## src/rtl/control_pkg.sv

```systemverilog
// Shared encodings and the control bundle carried through the ID/EX register
// of the pipelined RV32IM control path.
package control_pkg;

    localparam logic [6:0] OPC_LUI    = 7'b0110111;
    localparam logic [6:0] OPC_AUIPC  = 7'b0010111;
    localparam logic [6:0] OPC_JAL    = 7'b1101111;
    localparam logic [6:0] OPC_JALR   = 7'b1100111;
    localparam logic [6:0] OPC_BRANCH = 7'b1100011;
    localparam logic [6:0] OPC_LOAD   = 7'b0000011;
    localparam logic [6:0] OPC_STORE  = 7'b0100011;
    localparam logic [6:0] OPC_OPIMM  = 7'b0010011;
    localparam logic [6:0] OPC_OP     = 7'b0110011;

    localparam logic [2:0] IMM_I = 3'b000;
    localparam logic [2:0] IMM_S = 3'b001;
    localparam logic [2:0] IMM_B = 3'b010;
    localparam logic [2:0] IMM_U = 3'b011;
    localparam logic [2:0] IMM_J = 3'b100;

    localparam logic [1:0] RWS_MEM = 2'b00;
    localparam logic [1:0] RWS_ALU = 2'b01;
    localparam logic [1:0] RWS_PC4 = 2'b11;

    localparam logic [3:0] BR_JUMP = 4'b1010;

    localparam logic [4:0] ALU_ADD  = 5'b00000;
    localparam logic [4:0] ALU_SUB  = 5'b00010;
    localparam logic [4:0] ALU_SLL  = 5'b00100;
    localparam logic [4:0] ALU_SLT  = 5'b01000;
    localparam logic [4:0] ALU_SLTU = 5'b01100;
    localparam logic [4:0] ALU_XOR  = 5'b10000;
    localparam logic [4:0] ALU_SRL  = 5'b10100;
    localparam logic [4:0] ALU_SRA  = 5'b10110;
    localparam logic [4:0] ALU_OR   = 5'b11000;
    localparam logic [4:0] ALU_AND  = 5'b11100;
    localparam logic [4:0] ALU_LUI  = 5'b11111;

    typedef struct packed {
        logic       op1_sel;
        logic       op2_sel;
        logic       reg_write_en;
        logic [2:0] imm_sel;
        logic [3:0] br_sel;
        logic [4:0] alu_op;
        logic [2:0] mem_write;
        logic [3:0] mem_read;
        logic [1:0] reg_write_sel;
    } ctrl_t;

    localparam ctrl_t CTRL_NOP = '0;

    typedef enum logic {MD_IDLE, MD_BUSY} md_state_e;

    // alt selects SUB (funct3 000) or SRA (funct3 101)
    function automatic logic [4:0] base_alu(input logic [2:0] f3, input logic alt);
        unique case (f3)
            3'b000:  base_alu = alt ? ALU_SUB : ALU_ADD;
            3'b001:  base_alu = ALU_SLL;
            3'b010:  base_alu = ALU_SLT;
            3'b011:  base_alu = ALU_SLTU;
            3'b100:  base_alu = ALU_XOR;
            3'b101:  base_alu = alt ? ALU_SRA : ALU_SRL;
            3'b110:  base_alu = ALU_OR;
            default: base_alu = ALU_AND;
        endcase
    endfunction

    function automatic logic [4:0] m_alu(input logic [2:0] f3);
        unique case (f3)
            3'b000:  m_alu = 5'b00001;
            3'b001:  m_alu = 5'b00101;
            3'b010:  m_alu = 5'b01101;
            3'b011:  m_alu = 5'b01001;
            3'b100:  m_alu = 5'b10001;
            3'b101:  m_alu = 5'b10101;
            3'b110:  m_alu = 5'b11001;
            default: m_alu = 5'b11101;
        endcase
    endfunction

endpackage

```

## src/rtl/control_decoder.sv

```systemverilog
// Combinational RV32IM decode into a control bundle, with illegal-instruction
// detection; illegal encodings yield the NOP bundle.
module control_decoder
    import control_pkg::*;
#(
    parameter int WIDTH = 32,
    parameter bit M_EXT = 1'b1
) (
    input  logic [WIDTH-1:0] instruction,
    output ctrl_t            ctrl,
    output logic             illegal,
    output logic             m_op
);

    logic [6:0] opcode;
    logic [2:0] funct3;
    logic [6:0] funct7;
    logic       unused_bits;

    assign opcode      = instruction[6:0];
    assign funct3      = instruction[14:12];
    assign funct7      = instruction[31:25];
    assign unused_bits = ^instruction;

    always_comb begin
        ctrl    = CTRL_NOP;
        illegal = 1'b0;
        m_op    = 1'b0;
        unique case (opcode)
            OPC_LUI: begin
                ctrl.imm_sel       = IMM_U;
                ctrl.op2_sel       = 1'b1;
                ctrl.alu_op        = ALU_LUI;
                ctrl.reg_write_en  = 1'b1;
                ctrl.reg_write_sel = RWS_ALU;
            end
            OPC_AUIPC: begin
                ctrl.imm_sel       = IMM_U;
                ctrl.op1_sel       = 1'b1;
                ctrl.op2_sel       = 1'b1;
                ctrl.reg_write_en  = 1'b1;
                ctrl.reg_write_sel = RWS_ALU;
            end
            OPC_JAL: begin
                ctrl.imm_sel       = IMM_J;
                ctrl.op1_sel       = 1'b1;
                ctrl.op2_sel       = 1'b1;
                ctrl.br_sel        = BR_JUMP;
                ctrl.reg_write_en  = 1'b1;
                ctrl.reg_write_sel = RWS_PC4;
            end
            OPC_JALR: begin
                illegal            = (funct3 != 3'b000);
                ctrl.imm_sel       = IMM_I;
                ctrl.op2_sel       = 1'b1;
                ctrl.br_sel        = BR_JUMP;
                ctrl.reg_write_en  = 1'b1;
                ctrl.reg_write_sel = RWS_PC4;
            end
            OPC_BRANCH: begin
                illegal      = (funct3 inside {3'b010, 3'b011});
                ctrl.imm_sel = IMM_B;
                ctrl.op1_sel = 1'b1;
                ctrl.op2_sel = 1'b1;
                ctrl.alu_op  = ALU_SUB;
                ctrl.br_sel  = {1'b1, funct3};
            end
            OPC_LOAD: begin
                illegal            = (funct3 inside {3'b011, 3'b110, 3'b111});
                ctrl.imm_sel       = IMM_I;
                ctrl.op2_sel       = 1'b1;
                ctrl.mem_read      = {1'b1, funct3};
                ctrl.reg_write_en  = 1'b1;
                ctrl.reg_write_sel = RWS_MEM;
            end
            OPC_STORE: begin
                illegal        = (funct3 >= 3'b011);
                ctrl.imm_sel   = IMM_S;
                ctrl.op2_sel   = 1'b1;
                ctrl.mem_write = {1'b1, funct3[1:0]};
            end
            OPC_OPIMM: begin
                // funct7 is immediate data except on SRAI
                ctrl.imm_sel       = IMM_I;
                ctrl.op2_sel       = 1'b1;
                ctrl.alu_op        = base_alu(funct3, funct3 == 3'b101 && funct7[5]);
                ctrl.reg_write_en  = 1'b1;
                ctrl.reg_write_sel = RWS_ALU;
            end
            OPC_OP: begin
                ctrl.reg_write_en  = 1'b1;
                ctrl.reg_write_sel = RWS_ALU;
                unique case (funct7)
                    7'b0000000: ctrl.alu_op = base_alu(funct3, 1'b0);
                    7'b0100000: begin
                        illegal     = !(funct3 inside {3'b000, 3'b101});
                        ctrl.alu_op = base_alu(funct3, 1'b1);
                    end
                    7'b0000001: begin
                        illegal     = !M_EXT;
                        m_op        = M_EXT;
                        ctrl.alu_op = m_alu(funct3);
                    end
                    default: illegal = 1'b1;
                endcase
            end
            default: illegal = 1'b1;
        endcase
        if (illegal) begin
            ctrl = CTRL_NOP;
            m_op = 1'b0;
        end
    end

endmodule

```

## src/rtl/pipelined_control_unit.sv

```systemverilog
// ID/EX control register with bubble/flush handling and a MUL/DIV occupancy
// sequencer that holds EX and stalls the front end.
module pipelined_control_unit
    import control_pkg::*;
#(
    parameter int WIDTH       = 32,
    parameter bit M_EXT       = 1'b1,
    parameter int MUL_LATENCY = 3,
    parameter int DIV_LATENCY = 8
) (
    input  logic             CLK,
    input  logic             RESET,
    input  logic [WIDTH-1:0] INSTRUCTION,
    input  logic             INSTR_VALID,
    input  logic             STALL_IN,
    input  logic             FLUSH,
    output logic             EX_VALID,
    output logic             EX_ILLEGAL,
    output logic             EX_OP1_SEL,
    output logic             EX_OP2_SEL,
    output logic             EX_REG_WRITE_EN,
    output logic [2:0]       EX_IMM_SEL,
    output logic [3:0]       EX_BR_SEL,
    output logic [4:0]       EX_ALU_OP,
    output logic [2:0]       EX_MEM_WRITE,
    output logic [3:0]       EX_MEM_READ,
    output logic [1:0]       EX_REG_WRITE_SEL,
    output logic             MD_START,
    output logic             MD_STALL
);

    localparam logic [3:0] MUL_LAT = 4'(MUL_LATENCY);
    localparam logic [3:0] DIV_LAT = 4'(DIV_LATENCY);

    ctrl_t      dec_ctrl, ex_q, ex_d;
    logic       dec_illegal, dec_m_op;
    logic       valid_q, valid_d, illegal_q, illegal_d;
    logic       start_q, start_d, stall_q, stall_d;
    md_state_e  state_q, state_d;
    logic [3:0] cnt_q, cnt_d, lat;

    control_decoder #(.WIDTH(WIDTH), .M_EXT(M_EXT)) u_dec (
        .instruction (INSTRUCTION),
        .ctrl        (dec_ctrl),
        .illegal     (dec_illegal),
        .m_op        (dec_m_op)
    );

    assign lat = INSTRUCTION[14] ? DIV_LAT : MUL_LAT;

    always_ff @(posedge CLK) begin
        if (!RESET) begin
            ex_q      <= CTRL_NOP;
            valid_q   <= 1'b0;
            illegal_q <= 1'b0;
            start_q   <= 1'b0;
            stall_q   <= 1'b0;
            state_q   <= MD_IDLE;
            cnt_q     <= '0;
        end else begin
            ex_q      <= ex_d;
            valid_q   <= valid_d;
            illegal_q <= illegal_d;
            start_q   <= start_d;
            stall_q   <= stall_d;
            state_q   <= state_d;
            cnt_q     <= cnt_d;
        end
    end

    always_comb begin
        ex_d      = ex_q;
        valid_d   = valid_q;
        illegal_d = illegal_q;
        state_d   = state_q;
        cnt_d     = cnt_q;
        start_d   = 1'b0;
        // stall trails BUSY by one cycle so it rises after the MD_START pulse
        stall_d   = (state_q == MD_BUSY) && !FLUSH;
        if (FLUSH) begin
            ex_d      = CTRL_NOP;
            valid_d   = 1'b0;
            illegal_d = 1'b0;
            state_d   = MD_IDLE;
            cnt_d     = '0;
        end else if (state_q == MD_BUSY) begin
            cnt_d = cnt_q - 4'd1;
            if (cnt_q == 4'd1) state_d = MD_IDLE;
        end else if (STALL_IN || !INSTR_VALID) begin
            ex_d      = CTRL_NOP;
            valid_d   = 1'b0;
            illegal_d = 1'b0;
        end else begin
            ex_d      = dec_ctrl;
            valid_d   = 1'b1;
            illegal_d = dec_illegal;
            if (dec_m_op) begin
                start_d = 1'b1;
                if (lat > 4'd1) begin
                    state_d = MD_BUSY;
                    cnt_d   = lat - 4'd1;
                end
            end
        end
    end

    assign EX_VALID         = valid_q;
    assign EX_ILLEGAL       = illegal_q;
    assign EX_OP1_SEL       = ex_q.op1_sel;
    assign EX_OP2_SEL       = ex_q.op2_sel;
    assign EX_REG_WRITE_EN  = ex_q.reg_write_en;
    assign EX_IMM_SEL       = ex_q.imm_sel;
    assign EX_BR_SEL        = ex_q.br_sel;
    assign EX_ALU_OP        = ex_q.alu_op;
    assign EX_MEM_WRITE     = ex_q.mem_write;
    assign EX_MEM_READ      = ex_q.mem_read;
    assign EX_REG_WRITE_SEL = ex_q.reg_write_sel;
    assign MD_START         = start_q;
    assign MD_STALL         = stall_q;

endmodule
```

## config.mk

```make
export PLATFORM = ihp-sg13g2
export DESIGN_NAME = pipelined_control_unit
export DESIGN_NICKNAME = d
export VERILOG_FILES = /design/src/rtl/control_pkg.sv /design/src/rtl/control_decoder.sv /design/src/rtl/pipelined_control_unit.sv
export SDC_FILE = /design/constraint.sdc
export NUM_CORES = 1
export LEC_CHECK = 0
export ABC_CLOCK_PERIOD_IN_PS = 4100
export BUFFER_PORTS_ARGS = -buffer_cell sg13g2_buf_2
export CAP_MARGIN = 20
export CELL_PAD_IN_SITES_DETAIL_PLACEMENT = 1
export CELL_PAD_IN_SITES_GLOBAL_PLACEMENT = 1
export CORE_MARGIN = 24
export CORE_UTILIZATION = 45
export CTS_BUF_LIST = sg13g2_buf_4 sg13g2_buf_8
export DETAILED_ROUTE_END_ITERATION = 10
export PLACE_DENSITY_LB_ADDON = 0.2
export SYNTH_ARGS = -nofsm -noshare
export SYNTH_HDL_FRONTEND = slang
export SYNTH_HIERARCHICAL = 1
export SYNTH_SLANG_ARGS = --single-unit
```

## constraint.sdc

```tcl
create_clock -name CLK -period 4.1 [get_ports CLK]
set_clock_uncertainty 0.2 [all_clocks]
set_input_delay 0.82 -clock CLK [delete_from_list [all_inputs] [get_ports CLK]]
set_output_delay 0.82 -clock CLK [all_outputs]
set_load 0.05 [all_outputs]
```

==> run metrics, run 1 <==
I/O Buffers 49; clk root buf buf_4; 1st-pass router iterations 4; Bufs and invs on worst path 2; routability cong. 0.500; Psw 0.000110 W; Peak VDD IR 1.41 mV; Leak 195 nW; num ports 65; area of the multi-input gates 1680 um2; per-cell routed wire length 23.2 um; CP required 3.99 ns; Ant. Diodes 0; P_int 0.000536 W; Fin Setup TNS 0 ns; DRC 0; initial antenna violation count 0; fin crit period 2.34 ns; yosys warns 4; Clk pwr share 25.8%; Cells after DPL 348; Max stage delay cell, worst path or3_1; Netlist cell types 33; Synth Instances 262; vias per inst 5.66; leading area contributor after synthesis dfrbpq_1; CTS max path bufs 2; nets 396; Top Family by Delay on Critical Path simple AND/OR/NAND/NOR gates; TritonCTS clock tree built; final wirelength 8450 um; Slew HR 87.8%; Total GRT Usage 6.06%; post-CTS sizing 0; DIE AREA 19700 um2; switching portion of total power 17.0%; Tapcell Cnt 0; Clk Latency, worst-skew pair 0.22 ns; reg-to-reg endpoint EX_OP1_SEL; most instantiated cells after synthesis inv_1, o21ai_1, dfrbpq_1; die extent in x 140 um; Worst path max stage delay 0.27 ns; number of global-route vias before repair 2178; global-route wire length before repair 13400 um; Critical Path Start Type input port; Final HPWL DP 6890 um; FF-to-FF setup slack 2.57 ns; Metal2 wire length 4600 um; non-filler instance count after layout 364; sequential-to-total area share from yosys stat 42.2%; Filler cells 591; crit path kind input port to flip-flop; Flop pwr share 67.4%; Initial Util 47.8%; Initial DRC Count 110; fmax 427 MHz; clk sinks 33; CP endpoint kind flip-flop; Die Ht 140 um; R2R cell count 7; # setup viols final 0; Max Cap Viol 0; status complete, no violations; Comb pwr share 6.8%; DR WL Metal3 3680 um; layout cell share with drive strength beyond 1 17.0%; Avg Synthesized Cell Area 14.6 um2; core area 8010 um2; CP arrival 2.23 ns; Reg2Reg Launch Point state_q; row count 23; Hold Crit Depth 2; clock transition at the registers of the reported paths 0.04 ns; Num CTS Buffers 9; Main synth FF type dfrbpq_1; final hold vios 0; synth top area cells dfrbpq_1, nand4_1, o21ai_1; max-fanout violation count 0; largest net degree at the start of global routing 9; H-tree levels 3; grt ovf 0; Yosys top cell area share 42.2%; post-synthesis instance area 3830 um2; hold buffer count at CTS 0; Final period util 57.1%; RSZ-0062 raised after global routing false; Hold EP EX_ALU_OP[3]; register area 1620 um2; post-route antenna net violation count 0; P per Cell Area 143 nW/um2; worst path cell trace buf_2 > buf_1 > nand3b_1 > or3_1 > o21ai_1 > nand4_1 > nor3_1 > nand4_1 > o21ai_1; HP Start EX_ALU_OP[3]; Area Overhead vs Synth 18.2%; worst hold path class flip-flop to flip-flop; actual transition at the worst max-transition pin 0.306 ns; Setup Fix Bufs, Post-CTS 0; Worst Path Max Fanout 8; wire length on Metal4 166 um; total number of vias 2060; Max Transition Viols Final 0; Seq cells post-synth 33
[registers in the layout, summed over array words and instances, names as in the netlist]
| register | flops |
|---|---|
| EX_REG_WRITE_SEL | 2 |
| EX_OP2_SEL | 1 |
| state_q | 1 |
| EX_REG_WRITE_EN | 1 |
| MD_STALL | 1 |
| cnt_q | 4 |
| EX_ALU_OP | 5 |
| MD_START | 1 |
| EX_ILLEGAL | 1 |
| EX_OP1_SEL | 1 |
| EX_BR_SEL | 4 |
| EX_IMM_SEL | 3 |
| EX_MEM_WRITE | 3 |
| EX_VALID | 1 |
| EX_MEM_READ | 4 |
[per-layer routing]
layer   global-route usage [%]  vias to the layer above  part of all wire (%)
Metal5                       0                        -                     0
Metal4                       0                        0                   2.0
Metal3                    9.62                       32                    44
Metal2                    15.3                      936                    54
Metal1                       -                     1092                     -
[stage by stage]
stage	instance area [um2]	power [W]	util [%]	setup slack, ns	hold slack, ns
after global routing	4530	0.000671	56.5	1.62	0.118
final	4530	0.000646	56.5	1.76	0.0989
after global placement	4360	0.000482	54.4	1.57	0.0901
after detailed placement	4360	0.000484	54.4	1.54	0.0893
after floorplan	4060	0.000473	-	1.94	0.0975
after CTS	4530	0.000650	56.5	1.78	0.102
[worst min-delay path, cell delays in order, from the launching register on]
cell and delay, ns:
dfrbpq_1 0.18, inv_1 0.03, o21ai_1 0.05
[logic make-up after synthesis]
kind of cell	share of synthesized area, %
AO/OA/AOI/OAI	14.6
XOR/XNOR	0.758
buffers and inverters	13.8
flip-flops	42.2
other	0.190
AND/OR/NAND/NOR	28.4
[cells in the final DEF (no fill, tap or decap), drive strengths merged, types with 2 or more instances in the layout]
cell	instances
dfrbpq	33
a221oi	4
nand3	3
and3	3
tiehi	33
nor4	4
or2	3
buf	82
nand2	13
inv	44
a22oi	3
a21oi	13
or3	4
nor2	17
a21o	2
o21ai	36
nand3b	4
nand4	30
nand2b	9
nor2b	5
and2	9
nor3	6
[cell type report]
class	instances	share of cell area (%)
clock buffers	9	2.89
clock inverters	7	0.842
inverters	37	4.57
multi-input cells	172	37.0
flip-flops and latches	33	35.7
tie cells	33	5.29
repair buffers	73	13.7
[how the worst max path moves through the flow]
| stage | from | endpoint | slack [ns] | cells after the start |
|---|---|---|---|---|
| 4_1_cts | INSTRUCTION[6] | EX_OP1_SEL | 1.78 | 9 |
| 5_1_grt | INSTRUCTION[6] | EX_OP1_SEL | 1.62 | 9 |
| 3_3_place_gp | INSTRUCTION[6] | EX_OP1_SEL | 1.57 | 9 |
| 6_report | INSTRUCTION[6] | EX_OP1_SEL | 1.76 | 9 |
| 3_5_place_dp | INSTRUCTION[6] | EX_OP1_SEL | 1.54 | 9 |
| 2_1_floorplan | INSTRUCTION[3] | state_q | 1.94 | 7 |
[power by group through the flow]
stage / logic, W / clock network [W] / registers (W)
finish: 0.0000439 / 0.000167 / 0.000436
floorplan: 0.0000308 / 0 / 0.000442
detailed placement: 0.0000427 / 0 / 0.000441
global route: 0.0000494 / 0.000187 / 0.000435
CTS: 0.0000429 / 0.000171 / 0.000435
global placement: 0.0000415 / 0 / 0.000441
Note: power is estimated with default switching activity, not from simulation.
==> run 2: changes to the inputs <==
--- a/config.mk
+++ b/config.mk
@@ -5,13 +5,13 @@
 export SDC_FILE = /design/constraint.sdc
 export NUM_CORES = 1
 export LEC_CHECK = 0
-export ABC_CLOCK_PERIOD_IN_PS = 4100
+export ABC_CLOCK_PERIOD_IN_PS = 2400
 export BUFFER_PORTS_ARGS = -buffer_cell sg13g2_buf_2
 export CAP_MARGIN = 20
 export CELL_PAD_IN_SITES_DETAIL_PLACEMENT = 1
 export CELL_PAD_IN_SITES_GLOBAL_PLACEMENT = 1
 export CORE_MARGIN = 24
-export CORE_UTILIZATION = 45
+export CORE_UTILIZATION = 42
 export CTS_BUF_LIST = sg13g2_buf_4 sg13g2_buf_8
 export DETAILED_ROUTE_END_ITERATION = 10
 export PLACE_DENSITY_LB_ADDON = 0.2
==> constraint.sdc (replaced) <==
create_clock -name CLK -period 2.4 [get_ports CLK]
set_clock_uncertainty 0.2 [all_clocks]
set_input_delay 0.48 -clock CLK [delete_from_list [all_inputs] [get_ports CLK]]
set_output_delay 0.48 -clock CLK [all_outputs]
set_load 0.05 [all_outputs]
==> run metrics, run 2 (synthesis results as in run 1) <==
fmax 527 MHz; Fin Setup TNS 0 ns; Initial Util 44.4%; H-tree levels 3; Slew HR 86.5%; core area 8620 um2; CP endpoint kind flip-flop; 1st-pass router iterations 5; total number of vias 2019; Post-Route Utilization 52.4%; die extent in x 143 um; Final HPWL DP 6890 um; global-route wire length before repair 13500 um; CP required 2.30 ns; final instance area 4520 um2; TritonCTS clock tree built; Initial DRC Count 117; Tapcell Cnt 0; # setup viols final 0; grt ovf 0; nets 395; fin crit period 1.90 ns; Final period util 79.0%; Total GRT Usage 6.00%; post-CTS sizing 0; most common cell after layout, fill and taps aside buf_2; Largest register FFs 5; initial antenna violation count 0; P per Cell Area 244 nW/um2; Peak VDD IR 2.52 mV; clk sinks 33; routability cong. 0.479; DIE AREA 20600 um2; layout cell share with drive strength beyond 1 17.4%; HP Start EX_MEM_READ[0]; num ports 65; hold buffer count at CTS 0; CTS max path bufs 2; leading cell types in the layout, fill and taps excluded buf_2, inv_1, o21ai_1, dfrbpq_1, tiehi; Num CTS Buffers 9; final wirelength 8480 um; post-route antenna net violation count 0; status complete, no violations; number of global-route vias before repair 2188; I/O Buffers 49; max-fanout violation count 0; Clk Latency, worst-skew pair 0.22 ns; crit path from INSTRUCTION[6]; clk root buf buf_4; final hold vios 0; per-cell routed wire length 23.3 um; largest net degree at the start of global routing 9; Ant. Diodes 0; Worst Path Max Fanout 8; Setup Fix Bufs, Post-CTS 0; RSZ-0062 raised after global routing false; worst hold path class flip-flop to flip-flop; Cells after DPL 347; crit path kind input port to flip-flop; actual transition at the worst max-transition pin 0.339 ns; Max Cap Viol 0; Die Ht 143 um; Leak 234 nW; placed instance area 4350 um2; Critical Path Start Type input port; Area Overhead vs Synth 18.1%; non-filler instance count after layout 363; DRC 0; Max Transition Viols Final 0; clock transition at the registers of the reported paths 0.04 ns; Reg2Reg Launch Point state_q; CP arrival 1.79 ns; vias per inst 5.56; Total Power 0.00110 W; row count 24
==> run 2: critical path, cell delays in order <==
cell and delay (ns):
buf_2 0.06, buf_1 0.15, nand3b_1 0.18, or3_1 0.26, o21ai_1 0.07, nand4_1 0.16
buf_1 0.13, nor2_1 0.09, nand4_1 0.15, o21ai_1 0.06
==> run 2: area by class of cell <==
class / instances / area [um2]
clock buffers: 9 / 131
clock inverters: 7 / 38.1
fillers: 659 / 4100
inverters: 37 / 207
multi-input cells: 172 / 1680
flip-flops and latches: 33 / 1620
tie cells: 33 / 240
repair buffers: 72 / 613
==> run 2: per-stage QoR <==
stage               hold slack [ns]  setup WS (ns)
floorplan                    0.0975          0.584
global placement             0.0906          0.270
detailed placement           0.0911          0.271
CTS                           0.104          0.512
global route                  0.116          0.361
finish                        0.102          0.504
==> run 2: power breakdown <==
| group | internal (W) | total, W | switching [W] |
|---|---|---|---|
| Combinational | 0.0000269 | 0.0000756 | 0.0000487 |
| Clock | 0.000146 | 0.000283 | 0.000137 |
| Sequential | 0.000744 | 0.000744 | 0.000000378 |
==> run 2: worst paths after layout <==
path	end	slack [ns]	cells past startpoint
hold reg to reg	EX_MEM_READ[0]	0.10	2
setup reg to reg	EX_BR_SEL[0]	1.11	4
hold / removal	EX_MEM_READ[0]	0.10	2
setup / recovery	EX_ALU_OP[2]	0.50	10
==> run 2: routing by layer <==
| layer | wire (um) | track usage (%) | vias up |
|---|---|---|---|
| Metal2 | 4780 | 15.8 | 923 |
| Metal5 | 0 | 0 | - |
| Metal4 | 25 | 0.0687 | 0 |
| Metal1 | - | - | 1087 |
| Metal3 | 3670 | 8.96 | 9 |
